[src/rtl/lift_call_panel.sv]
// lift_call_panel: call-button front end for the 3-floor lift FSM.
// Synchronises raw buttons, latches pending calls (req_floor), paces the lift
// with one-cycle start pulses and runs a door-open dwell at served floors.
module lift_call_panel #(
  parameter int SYNC_STAGES = 2,
  parameter int MOVE_TICKS  = 4,
  parameter int DWELL       = 3
) (
  input  logic       clk,
  input  logic       rst,
  input  logic [2:0] btn,
  input  logic [2:0] floor_at,
  output logic [2:0] req_floor,
  output logic       start,
  output logic       door_open,
  output logic       busy,
  output logic       err
);

  localparam logic [1:0] S_IDLE = 2'd0;
  localparam logic [1:0] S_MOVE = 2'd1;
  localparam logic [1:0] S_DOOR = 2'd2;

  localparam int TW = $clog2(MOVE_TICKS);
  localparam int DW = (DWELL > 1) ? $clog2(DWELL) : 1;
  localparam logic [TW-1:0] TICK_RELOAD  = TW'(MOVE_TICKS - 1);
  localparam logic [DW-1:0] DWELL_RELOAD = DW'(DWELL - 1);

  logic [SYNC_STAGES-1:0][2:0] sync_q;
  logic [2:0]    btn_prev_q;
  logic [2:0]    pend_q, pend_d;
  logic [1:0]    state_q, state_d;
  logic [TW-1:0] tick_q, tick_d;
  logic [DW-1:0] dwell_q, dwell_d;
  logic          start_q, start_d;
  logic          door_q, door_d;
  logic          busy_q, busy_d;
  logic          err_q, err_d;

  logic [2:0] rise;
  logic [2:0] hit;
  logic [2:0] clr;
  logic       floor_ok;

  // Button synchroniser chain plus previous-value flop for edge detection
  always_ff @(posedge clk or posedge rst) begin
    if (rst) begin
      sync_q     <= '0;
      btn_prev_q <= '0;
    end else begin
      sync_q     <= {sync_q[SYNC_STAGES-2:0], btn};
      btn_prev_q <= sync_q[SYNC_STAGES-1];
    end
  end

  assign rise     = sync_q[SYNC_STAGES-1] & ~btn_prev_q;
  assign hit      = pend_q & floor_at;
  assign floor_ok = (floor_at == 3'b001) || (floor_at == 3'b010) || (floor_at == 3'b100);

  // Next-state logic: call bookkeeping, FSM, pacing and dwell counters
  always_comb begin
    state_d = state_q;
    tick_d  = tick_q;
    dwell_d = dwell_q;
    start_d = 1'b0;
    clr     = 3'b000;
    err_d   = err_q | ~floor_ok;

    if (!floor_ok || err_q) begin
      // Position unknown: park in IDLE, keep calls, never pulse start.
      state_d = S_IDLE;
    end else begin
      case (state_q)
        S_IDLE: begin
          if (hit != 3'b000) begin
            state_d = S_DOOR;
            clr     = hit;
            dwell_d = DWELL_RELOAD;
          end else if (pend_q != 3'b000) begin
            state_d = S_MOVE;
            tick_d  = TICK_RELOAD;
          end
        end
        S_MOVE: begin
          if (hit != 3'b000) begin
            state_d = S_DOOR;
            clr     = hit;
            dwell_d = DWELL_RELOAD;
          end else if (pend_q == 3'b000) begin
            state_d = S_IDLE;
          end else if (tick_q == '0) begin
            start_d = 1'b1;
            tick_d  = TICK_RELOAD;
          end else begin
            tick_d  = tick_q - TW'(1);
          end
        end
        S_DOOR: begin
          // A press at the floor being served is swallowed while the door is open.
          clr = floor_at;
          if (dwell_q == '0) state_d = S_IDLE;
          else               dwell_d = dwell_q - DW'(1);
        end
        default: state_d = S_IDLE;
      endcase
    end

    // Clear beats set on the same bit; other bits still latch.
    pend_d = (pend_q | rise) & ~clr;
    door_d = (state_d == S_DOOR);
    busy_d = (state_d != S_IDLE);
  end

  // State, counter and registered-output update
  always_ff @(posedge clk or posedge rst) begin
    if (rst) begin
      state_q <= S_IDLE;
      tick_q  <= '0;
      dwell_q <= '0;
      pend_q  <= 3'b000;
      start_q <= 1'b0;
      door_q  <= 1'b0;
      busy_q  <= 1'b0;
      err_q   <= 1'b0;
    end else begin
      state_q <= state_d;
      tick_q  <= tick_d;
      dwell_q <= dwell_d;
      pend_q  <= pend_d;
      start_q <= start_d;
      door_q  <= door_d;
      busy_q  <= busy_d;
      err_q   <= err_d;
    end
  end

  assign req_floor = pend_q;
  assign start     = start_q;
  assign door_open = door_q;
  assign busy      = busy_q;
  assign err       = err_q;

endmodule
[config.mk]
export PLATFORM = asap7
export DESIGN_NAME = lift_call_panel
export DESIGN_NICKNAME = d
export VERILOG_FILES = /design/src/rtl/lift_call_panel.sv
export SDC_FILE = /design/constraint.sdc
export NUM_CORES = 1
export LEC_CHECK = 0
export BUFFER_PORTS_ARGS = -buffer_cell BUFx2_ASAP7_75t_R
export CAP_MARGIN = 40
export CORE_AREA = 1 1 8.1 8.3
export CORNER = BC
export DETAILED_ROUTE_END_ITERATION = 6
export DIE_AREA = 0 0 9.1 9.3
export MAX_ROUTING_LAYER = M5
export PLACE_DENSITY = 0.48
export RECOVER_POWER = 25
export SLEW_MARGIN = 15
export SYNTH_ARGS = -nofsm -noshare
export SYNTH_HDL_FRONTEND = slang
export SYNTH_SLANG_ARGS = --single-unit
[constraint.sdc]
# times in ps, capacitances in fF
create_clock -name clk -period 256 [get_ports clk]
set_input_delay 12.8 -clock clk [delete_from_list [all_inputs] [get_ports clk]]
set_output_delay 12.8 -clock clk [all_outputs]
set_load 2 [all_outputs]
==> flow_metrics.py, run 1 <==
metrics = {
    "outcome": {
        "status": "finished, final reports clean",
    },
    "setup_path": {
        "rr_startpoint": "req_floor[1]$_DFF_PP0_",
        "startpoint_type": "flop",
        "crit_type": "reg -> out",
        "setup.worst_path.end_class": "output port",
        "reg2reg_depth": 5,
        "required_ps": 243,
        "regToRegSetupSlack_ps": 98,
        "critPathArrivalTime_ps": 146,
        "cp_max_fo": 9,
        "r2r-end": "start$_DFF_PP0_",
    },
    "finish": {
        "fillCellCount": 248,
        "multi_input_area_um2": 4.68,
        "area_growth_pct": 31.3,
        "num_antenna_cells": 0,
        "nNetsFinal": 145,
        "seqCellArea_um2": 7.96,
        "layout-drive-gt1-share": 0.353,
        "final_area_um2": 18.3,
    },
    "floorplanning": {
        "die_h_um": 9.30,
        "die_x_um": 9.10,
        "ios": 15,
        "start_util": 0.281,
        "rows": 26,
        "die_area_um2": 84.6,
        "core_um2": 49.7,
    },
    "timing": {
        "maxSlewHeadroom": 0.582,
        "period_needed_ps": 158,
        "finalSetupViolCount": 0,
        "hold_violations": 0,
        "fmax_mhz": 6320,
        "worst_slew_pin_slew_ps": 134,
        "rsz0062_at_grt": "no",
        "setup_tns_ps": 0,
        "min_period_over_period": 0.618,
        "drv_slew": 0,
        "fin_skew_ps": 2.73,
    },
    "synthesis": {
        "async_flop_share": 1.00,
        "synthSimpleGateAreaFrac": 0.147,
        "synth_flop_cell": "DFFASRHQNx1",
        "synthXorXnorAreaFrac": 0.0125,
        "synth.cell_area_um2": 14.0,
        "yosysSeqAreaShare": 0.570,
        "synth_comb_area_leader": "compound AO/OA/AOI/OAI gates",
        "yosys_register_bits": 21,
        "synth_top_area_share": 0.570,
        "synth_fa_ha_area_frac": 0,
        "synth_top_area_cell": "DFFASRHQNx1",
        "yosysWarningCount": 1,
        "syn_inst": 90,
        "ys_top_cells_by_count": "INVx1 (23), DFFASRHQNx1 (21), AND2x2 (7)",
        "syn_avg_cell_area_um2": 0.155,
        "post_synth_num_cell_types": 25,
        "yosys-top-cells-area": "DFFASRHQNx1 (57%), INVx1 (7.2%), AOI21x1 (5.0%)",
        "yosysMostFrequentCell": "INVx1",
        "synth_compound_area_frac": 0.175,
    },
    "power_and_ir_drop": {
        "p_leak_uw": 0.00917,
        "p_total_uw": 194,
        "power_density_nw_per_um2": 10600,
        "peakVddDrop_v": 0.00267,
    },
    "grt": {
        "grt_pass1_wl_um": 405,
        "grt_pass1_vias": 926,
        "grt.total_usage": 0.0502,
        "grt_max_degree": 22,
        "grt.overflow.total": 0,
    },
    "placed_design": {
        "port_buffers": 14,
        "gp_congestion": 0.571,
        "place_hpwl_um": 167,
        "post_dp_cell_area_um2": 17.2,
    },
    "clock_network": {
        "numCtsBuffers": 3,
        "cts.sinks": 21,
        "clk_path_buf_depth": 2,
        "tritoncts": "done",
        "clk_pin_slew_ps": 27,
        "cts-resized-gates": 0,
        "clock_latency_ps": 35,
        "root_buffer": "BUFx2",
        "htreeDepth": 1,
    },
    "job": {
        "drv_cap": 0,
    },
    "routing": {
        "initialDrtViolationCount": 21,
        "routedWlPerCell_um": 1.24,
        "via_count": 912,
        "vias_per_cell": 4.85,
        "wl_um": 233,
        "final_antenna_net_count": 0,
        "dr.pass1.iters": 3,
        "drc": 0,
    },
    "min_path": {
        "hold_path.startpoint": "floor_at[2]",
        "hold_class": "in -> reg",
        "hold_end": "req_floor[2]$_DFF_PP0_",
        "worstHoldPathCells": 3,
    },
}
## cells by family (layout without fill, tap and decap cells)
family	after synthesis	in the layout
AO/OA/AOI/OAI	20	20
XOR/XNOR	1	1
buffers and inverters	26	52
flip-flops	21	21
other	1	21
AND/OR/NAND/NOR	21	21
## critical path: stages, from the launching register on
cell and delay (ps):
DFFASRHQNx1 63, INVx1 26, BUFx2 21
## how the worst max path moves through the flow
| stage | from | to | slack, ps | cells past startpoint |
|---|---|---|---|---|
| 2_1_floorplan | req_floor[1]$_DFF_PP0_ | start$_DFF_PP0_ | 110 | 5 |
| 3_3_place_gp | req_floor[1]$_DFF_PP0_ | start$_DFF_PP0_ | 103 | 5 |
| 6_report | door_open$_DFF_PP0_ | door_open | 98 | 2 |
| 5_1_grt | door_open$_DFF_PP0_ | door_open | 91 | 2 |
| 4_1_cts | door_open$_DFF_PP0_ | door_open | 96 | 2 |
| 3_5_place_dp | req_floor[1]$_DFF_PP0_ | start$_DFF_PP0_ | 102 | 5 |
## placed cells by master (no fill, tap or decap)
cell and instances:
AND3x1 2, OA222x2 1, OA211x2 5, AO21x1 1
INVx1 23, AND5x1 1, OA21x2 2, OAI21x1 2
AND4x2 1, BUFx12 1, INVx2 1, AO222x2 1
NAND3x1 2, DFFASRHQNx1 21, OA22x2 1, TIEHIx1 21
BUFx2 27, AO221x1 1, AND4x1 1, OR3x1 2
NAND2x1 4, OR2x2 1, XOR2x1 1, AND2x2 7
AOI21x1 6
## what timing repair did
item | 4_1_cts | 5_1_grt
hold buffers | 10 | 0
endpoints found under the setup margin | 0 | 0
endpoints found under the hold margin | 4 | 0
setup buffers | 0 | 0
## cell type report
class                   count  share of cell area
flip-flops and latches     21               0.434
multi-input cells          42               0.255
repair buffers             24              0.0954
well taps                  52              0.0827
inverters                  24              0.0580
tie cells                  21              0.0501
clock buffers               4              0.0246
## sequential cells by signal, indices dropped and copies added (netlist names)
signal and cells:
state_q 1, sync_q 6, tick_q 2, btn_prev_q 3, err 1, door_open 1
busy 1, req_floor 3, start 1, dwell_q 2
## stage by stage
step / utilization / std cells / setup slack, ps / hold slack (ps)
floorplan: - / 110 / 110 / 2.83
global placement: 0.346 / 174 / 103 / 14.0
detailed placement: 0.346 / 174 / 102 / 13.9
CTS: 0.369 / 188 / 96.5 / 1.21
global route: 0.369 / 188 / 90.8 / 1.30
finish: 0.369 / 188 / 97.7 / 3.83
## layer usage
metal  track usage  wire length, µm
M7               -                0
M4          0.0201               16
M3          0.0799              123
M2          0.0706               82
M5          0.0180               10
M6               -                0
## power breakdown
group	internal (µW)	leakage [µW]	switching, µW	total, µW
clock	42.4	0.000359	38.7	81.1
sequential	94.8	0.00248	0.922	95.8
combinational	6.64	0.00633	10.5	17.1
total	144	0.00917	50.1	194
No activity file was read; power rests on OpenSTA's default activity.
==> run 2, diff against run 1 <==
--- a/config.mk
+++ b/config.mk
@@ -12,7 +12,7 @@
 export DETAILED_ROUTE_END_ITERATION = 6
 export DIE_AREA = 0 0 9.1 9.3
 export MAX_ROUTING_LAYER = M5
-export PLACE_DENSITY = 0.48
+export PLACE_DENSITY = 0.49
 export RECOVER_POWER = 25
 export SLEW_MARGIN = 15
 export SYNTH_ARGS = -nofsm -noshare
==> constraint.sdc (replaced) <==
# times in ps, capacitances in fF
create_clock -name clk -period 133 [get_ports clk]
set_input_delay 6.65 -clock clk [delete_from_list [all_inputs] [get_ports clk]]
set_output_delay 6.65 -clock clk [all_outputs]
set_load 2 [all_outputs]
==> run 2 against run 1 <==
  * The run now ends with setup timing unresolved
  * Sequential share of layout area down 5.2 points
  * Routed wire length up 8.2%
  * Worst setup slack worse by 120 ps
  * Global-route usage up 0.27 points
  * Critical path depth up 2
  * Utilization up 5.0 points
  * Hold slack better by 1.4 ps
  * Largest cell class unchanged
  * Cell count up 13%
  * Register-to-register slack worse by 120 ps
  * Clock power up 44%
  * Combinational power up 130%
  * Sequential power up 92%
==> flow_metrics.py, run 2 (synthesis results as in run 1) <==
metrics = {
    "outcome": {
        "status": "finished with violations",
        "violations": "setup timing",
    },
    "setup_path": {
        "path_delay_family": "simple AND/OR/NAND/NOR gates",
        "cpPeakStageDelay_ps": 56,
        "setup.worst_path.end_class": "flop",
        "cp.depth": 4,
        "cp_max_fo": 4,
        "regToRegSetupSlack_ps": -18,
        "crit_slowest_cell": "DFFASRHQNx1",
        "critPathArrivalTime_ps": 175,
        "reg2reg_depth": 4,
        "required_ps": 157,
        "r2r-end": "tick_q[1]$_DFFE_PP0P_",
        "crit_buf_inv": 0,
        "rr_startpoint": "req_floor[0]$_DFF_PP0_",
        "startpoint_type": "flop",
        "cp_cell_sequence": "NAND3x1 > AND2x4 > AND4x2 > OA22x2",
        "crit_type": "reg -> reg",
    },
    "floorplanning": {
        "core_um2": 49.7,
        "start_util": 0.281,
        "die_area_um2": 84.6,
        "die_x_um": 9.10,
        "ios": 15,
        "rows": 26,
        "die_h_um": 9.30,
    },
    "timing": {
        "rsz0062_at_grt": "yes",
        "timing.final.ws_setup_ps": -17.7,
        "drv_slew": 0,
        "hold_violations": 0,
        "fmax_mhz": 6630,
        "worst_slew_pin_slew_ps": 76.2,
        "period_needed_ps": 151,
        "maxSlewHeadroom": 0.762,
        "finalSetupViolCount": 12,
        "min_period_over_period": 1.13,
        "setup_tns_ps": -108,
        "hold_ws_ps": 5.27,
        "fin_skew_ps": 2.96,
    },
    "clock_network": {
        "clock_latency_ps": 36,
        "cts.sinks": 21,
        "root_buffer": "BUFx2",
        "htreeDepth": 1,
        "numCtsBuffers": 3,
        "clk_pin_slew_ps": 29,
        "tritoncts": "done",
        "clk_path_buf_depth": 2,
    },
    "finish": {
        "largest_register_ff_count": 6,
        "mostFrequentLayoutCell": "BUFx2",
        "finish.utilization": 0.419,
        "largest_register": "sync_q",
        "nNetsFinal": 169,
        "layout_common_cells": "BUFx2 (27), INVx1 (21), DFFASRHQNx1 (21), TIEHIx1 (21), BUFx3 (21)",
        "fin_cells": 212,
        "num_antenna_cells": 0,
        "layout-drive-gt1-share": 0.469,
        "area_growth_pct": 49.1,
    },
    "power_and_ir_drop": {
        "power_density_nw_per_um2": 16400,
        "p_leak_uw": 0.0126,
        "p_total_uw": 341,
        "peakVddDrop_v": 0.00401,
    },
    "min_path": {
        "hold_class": "in -> async",
    },
    "grt": {
        "grt_max_degree": 14,
        "grt_pass1_vias": 995,
        "grt.total_usage": 0.0530,
        "grt.overflow.total": 0,
        "grt_pass1_wl_um": 424,
    },
    "job": {
        "drv_cap": 0,
    },
    "routing": {
        "routedWlPerCell_um": 1.19,
        "route.m3.wl_um": 135,
        "wl_m4_um": 14,
        "m2_length_um": 91,
        "drc": 0,
        "final_antenna_net_count": 0,
        "via_count": 1016,
        "vias_per_cell": 4.79,
        "dr.pass1.iters": 2,
        "wl_um": 252,
        "initialDrtViolationCount": 21,
    },
    "placed_design": {
        "dp_cells": 188,
        "place_hpwl_um": 193,
        "gp_congestion": 0.593,
        "port_buffers": 14,
    },
}
==> run 2: changes by cell type in the layout (fill, tap and decap cells not counted), sizes merged <==
cell,change
BUF,+23
INV,+1
==> run 2: tightest hold or removal path: cells and delay by family <==
kind | cells | cell delay [ps]
buffers and inverters | 4 | 64
==> run 2: worst max path at each step <==
stage / from / to / slack [ps]
floorplan: req_floor[2]$_DFF_PP0_ / start$_DFF_PP0_ / -12
global placement: err$_DFF_PP0_ / dwell_q[1]$_DFFE_PP0P_ / -12
detailed placement: req_floor[2]$_DFF_PP0_ / start$_DFF_PP0_ / -14
CTS: req_floor[0]$_DFF_PP0_ / tick_q[1]$_DFFE_PP0P_ / -17
global route: req_floor[0]$_DFF_PP0_ / tick_q[1]$_DFFE_PP0P_ / -21
finish: req_floor[0]$_DFF_PP0_ / tick_q[1]$_DFFE_PP0P_ / -18
==> run 2: where the power goes <==
group          switching, µW  leakage [µW]  internal, µW
sequential              1.78       0.00248           182
clock                   80.8      0.000196          36.0
combinational           21.7       0.00992          18.0
==> run 2: per-layer routing <==
metal	vias to the layer above	share of wire	GRT usage
M1	405	-	-
M3	39	0.54	0.0855
M2	560	0.36	0.0775
M6	0	0	-
M7	-	0	-
M4	12	0.056	0.0176
M5	0	0.040	0.0175
==> run 2: timing repair <==
item | CTS | global route
setup buffers | 5 | 1
hold buffers | 11 | 3
endpoints found under the setup margin | 12 | 14
gates cloned | 0 | 0
resized for setup | 9 | 3
hold endpoints to repair | 14 | 3
pin swaps | 7 | 3
==> run 2: metrics by stage <==
step | worst slack [ps] | instance area, µm²
floorplan | -12.0 | 14.9
global placement | -12.4 | 18.4
detailed placement | -14.4 | 18.4
CTS | -17.4 | 20.4
global route | -21.4 | 20.8
finish | -17.7 | 20.8
==> run 2: layout make-up <==
| type | instances | area, µm² |
|---|---|---|
| tap | 52 | 1.52 |
| clock buffer | 3 | 0.219 |
| fill | 258 | 28.8 |
| tie | 21 | 0.919 |
| inverter | 24 | 1.11 |
| sequential | 21 | 7.96 |
| clock inverter | 1 | 0.0875 |
| multi-input combinational | 42 | 4.99 |
| timing repair buffer | 48 | 4.02 |
==> run 3, diff against run 2 <==
--- a/config.mk
+++ b/config.mk
@@ -5,14 +5,14 @@
 export SDC_FILE = /design/constraint.sdc
 export NUM_CORES = 1
 export LEC_CHECK = 0
-export BUFFER_PORTS_ARGS = -buffer_cell BUFx2_ASAP7_75t_R
 export CAP_MARGIN = 40
 export CORE_AREA = 1 1 8.1 8.3
 export CORNER = BC
 export DETAILED_ROUTE_END_ITERATION = 6
 export DIE_AREA = 0 0 9.1 9.3
+export DONT_BUFFER_PORTS = 1
 export MAX_ROUTING_LAYER = M5
-export PLACE_DENSITY = 0.49
+export PLACE_DENSITY = 0.46
 export RECOVER_POWER = 25
 export SLEW_MARGIN = 15
 export SYNTH_ARGS = -nofsm -noshare
==> run 3 against run 2 <==
  * Routed wire length up 6.7%
  * Sequential power about the same
  * Critical path type unchanged
  * Register-to-register slack hardly changed
  * Hold slack got worse by 3.1 ps
  * Total power down 1.7%
  * Non-clock buffer count shrank 3
  * Clock skew grew 0.46 ps
  * The flow still finishes with violations (setup timing)
==> flow_metrics.py, run 3 (synthesis results as in run 1) <==
metrics = {
    "timing": {
        "finalSetupViolCount": 13,
        "maxSlewHeadroom": 0.845,
        "hold_ws_ps": 2.20,
        "worst_slew_pin_slew_ps": 49.7,
        "rsz0062_at_grt": "yes",
        "hold_violations": 0,
        "setup_tns_ps": -156,
        "timing.final.ws_setup_ps": -18.8,
        "min_period_over_period": 1.14,
        "period_needed_ps": 152,
        "fin_skew_ps": 3.42,
        "drv_slew": 0,
        "fmax_mhz": 6590,
    },
    "clock_network": {
        "clk_path_buf_depth": 2,
        "numCtsBuffers": 3,
        "clk_pin_slew_ps": 29,
        "cts.sinks": 21,
        "root_buffer": "BUFx2",
        "clock_latency_ps": 36,
        "htreeDepth": 1,
        "tritoncts": "done",
    },
    "finish": {
        "fillCellCount": 267,
        "finish.utilization": 0.420,
        "nNetsFinal": 167,
        "mostFrequentLayoutCell": "BUFx2",
        "seqCellArea_um2": 7.96,
        "layout_common_cells": "BUFx2 (26), INVx1 (21), DFFASRHQNx1 (21), TIEHIx1 (21), BUFx3 (15)",
        "area_growth_pct": 49.4,
        "fin_cells": 210,
        "layout-drive-gt1-share": 0.462,
        "multi_input_area_um2": 5.04,
        "num_antenna_cells": 0,
        "largest_register": "sync_q",
        "largest_register_ff_count": 6,
    },
    "min_path": {
        "worstHoldPathCells": 4,
        "hold_class": "in -> reg",
        "hold_end": "sync_q[2]$_DFF_PP0_",
        "hold_path.startpoint": "btn[2]",
    },
    "grt": {
        "grt_max_degree": 17,
        "grt_pass1_vias": 1009,
        "grt.total_usage": 0.0560,
        "grt_pass1_wl_um": 449,
        "grt.overflow.total": 0,
    },
    "routing": {
        "initialDrtViolationCount": 23,
        "via_count": 1023,
        "vias_per_cell": 4.87,
        "m2_length_um": 92,
        "dr.pass1.iters": 2,
        "route.m3.wl_um": 152,
        "wl_m4_um": 15,
        "wl_um": 269,
        "routedWlPerCell_um": 1.28,
        "final_antenna_net_count": 0,
        "drc": 0,
    },
    "floorplanning": {
        "ios": 15,
        "die_x_um": 9.10,
        "rows": 26,
        "start_util": 0.281,
        "die_h_um": 9.30,
        "core_um2": 49.7,
        "die_area_um2": 84.6,
    },
    "placed_design": {
        "dp_cells": 177,
        "port_buffers": 0,
        "place_hpwl_um": 181,
        "gp_congestion": 0.576,
    },
    "setup_path": {
        "r2r-end": "tick_q[1]$_DFFE_PP0P_",
        "rr_startpoint": "req_floor[1]$_DFF_PP0_",
        "crit_type": "reg -> reg",
        "required_ps": 156,
        "cp_max_fo": 4,
        "reg2reg_depth": 4,
        "setup.worst_path.end_class": "flop",
        "startpoint_type": "flop",
        "crit_slowest_cell": "DFFASRHQNx1",
        "regToRegSetupSlack_ps": -19,
        "cpPeakStageDelay_ps": 55,
        "cp_cell_sequence": "NAND3x1 > AND2x4 > AND4x2 > OA22x2",
        "critPathArrivalTime_ps": 175,
    },
    "power_and_ir_drop": {
        "p_leak_uw": 0.0130,
        "power_density_nw_per_um2": 16100,
        "peakVddDrop_v": 0.00387,
        "p_total_uw": 335,
    },
    "outcome": {
        "violations": "setup timing",
        "status": "finished with violations",
    },
    "job": {
        "drv_cap": 0,
    },
}
run 3: cell types whose count changed in the layout (fill, tap and decap cells not counted):
cell and delta:
OA211x2 +1, BUFx2 -1, BUFx6f +4, BUFx3 -6, AND2x2 +1, AND2x4 -1
run 3: what timing repair did:
item | in CTS | in global routing
setup endpoints to repair | 13 | 14
gates cloned | 1 | 0
pin swaps | 5 | 9
hold buffers | 23 | 0
resized for setup | 5 | 6
setup buffers | 0 | 5
hold endpoints to repair | 29 | 0
run 3: final cells by class:
cell class	instances	share of cell area
tie	21	0.0440
tap	52	0.0727
timing repair buffer	45	0.192
clock buffer	3	0.0105
clock inverter	1	0.00419
inverter	24	0.0531
sequential	21	0.382
multi-input combinational	43	0.242
run 3: worst max-delay path by stage:
| stage | startpoint | endpoint | slack (ps) | cells after the start |
|---|---|---|---|---|
| floorplan | req_floor[2]$_DFF_PP0_ | start$_DFF_PP0_ | -12 | 5 |
| global placement | err$_DFF_PP0_ | dwell_q[1]$_DFFE_PP0P_ | -13 | 4 |
| detailed placement | err$_DFF_PP0_ | dwell_q[1]$_DFFE_PP0P_ | -15 | 4 |
| CTS | req_floor[0]$_DFF_PP0_ | start$_DFF_PP0_ | -18 | 5 |
| global route | req_floor[1]$_DFF_PP0_ | dwell_q[0]$_DFFE_PP0P_ | -22 | 5 |
| finish | req_floor[1]$_DFF_PP0_ | tick_q[1]$_DFFE_PP0P_ | -19 | 4 |
run 3: worst max-delay path, delay by kind of cell (launching register included):
kind,cells,cell delay [ps]
flops,1,55
compound gates,1,16
simple gates,3,67
run 3: layer usage:
| layer | part of all wire | track usage | vias up |
|---|---|---|---|
| M7 | 0 | - | - |
| M6 | 0 | - | 0 |
| M5 | 0.033 | 0.0125 | 0 |
| M4 | 0.056 | 0.0176 | 11 |
| M3 | 0.57 | 0.0951 | 37 |
| M2 | 0.34 | 0.0826 | 571 |
| M1 | - | - | 404 |
run 3: power by group:
part	internal (µW)	leakage [µW]	switching [µW]
sequential	182	0.00248	1.83
clock	35.9	0.000196	78.1
combinational	16.2	0.0103	20.6
total	234	0.0130	101
run 3: metrics by stage:
step | cell area (µm²) | setup slack (ps)
2_1_floorplan | 14.9 | -12.0
3_3_place_gp | 17.6 | -12.7
3_5_place_dp | 17.6 | -15.5
4_1_cts | 20.0 | -18.5
5_1_grt | 20.9 | -21.9
6_report | 20.9 | -18.8
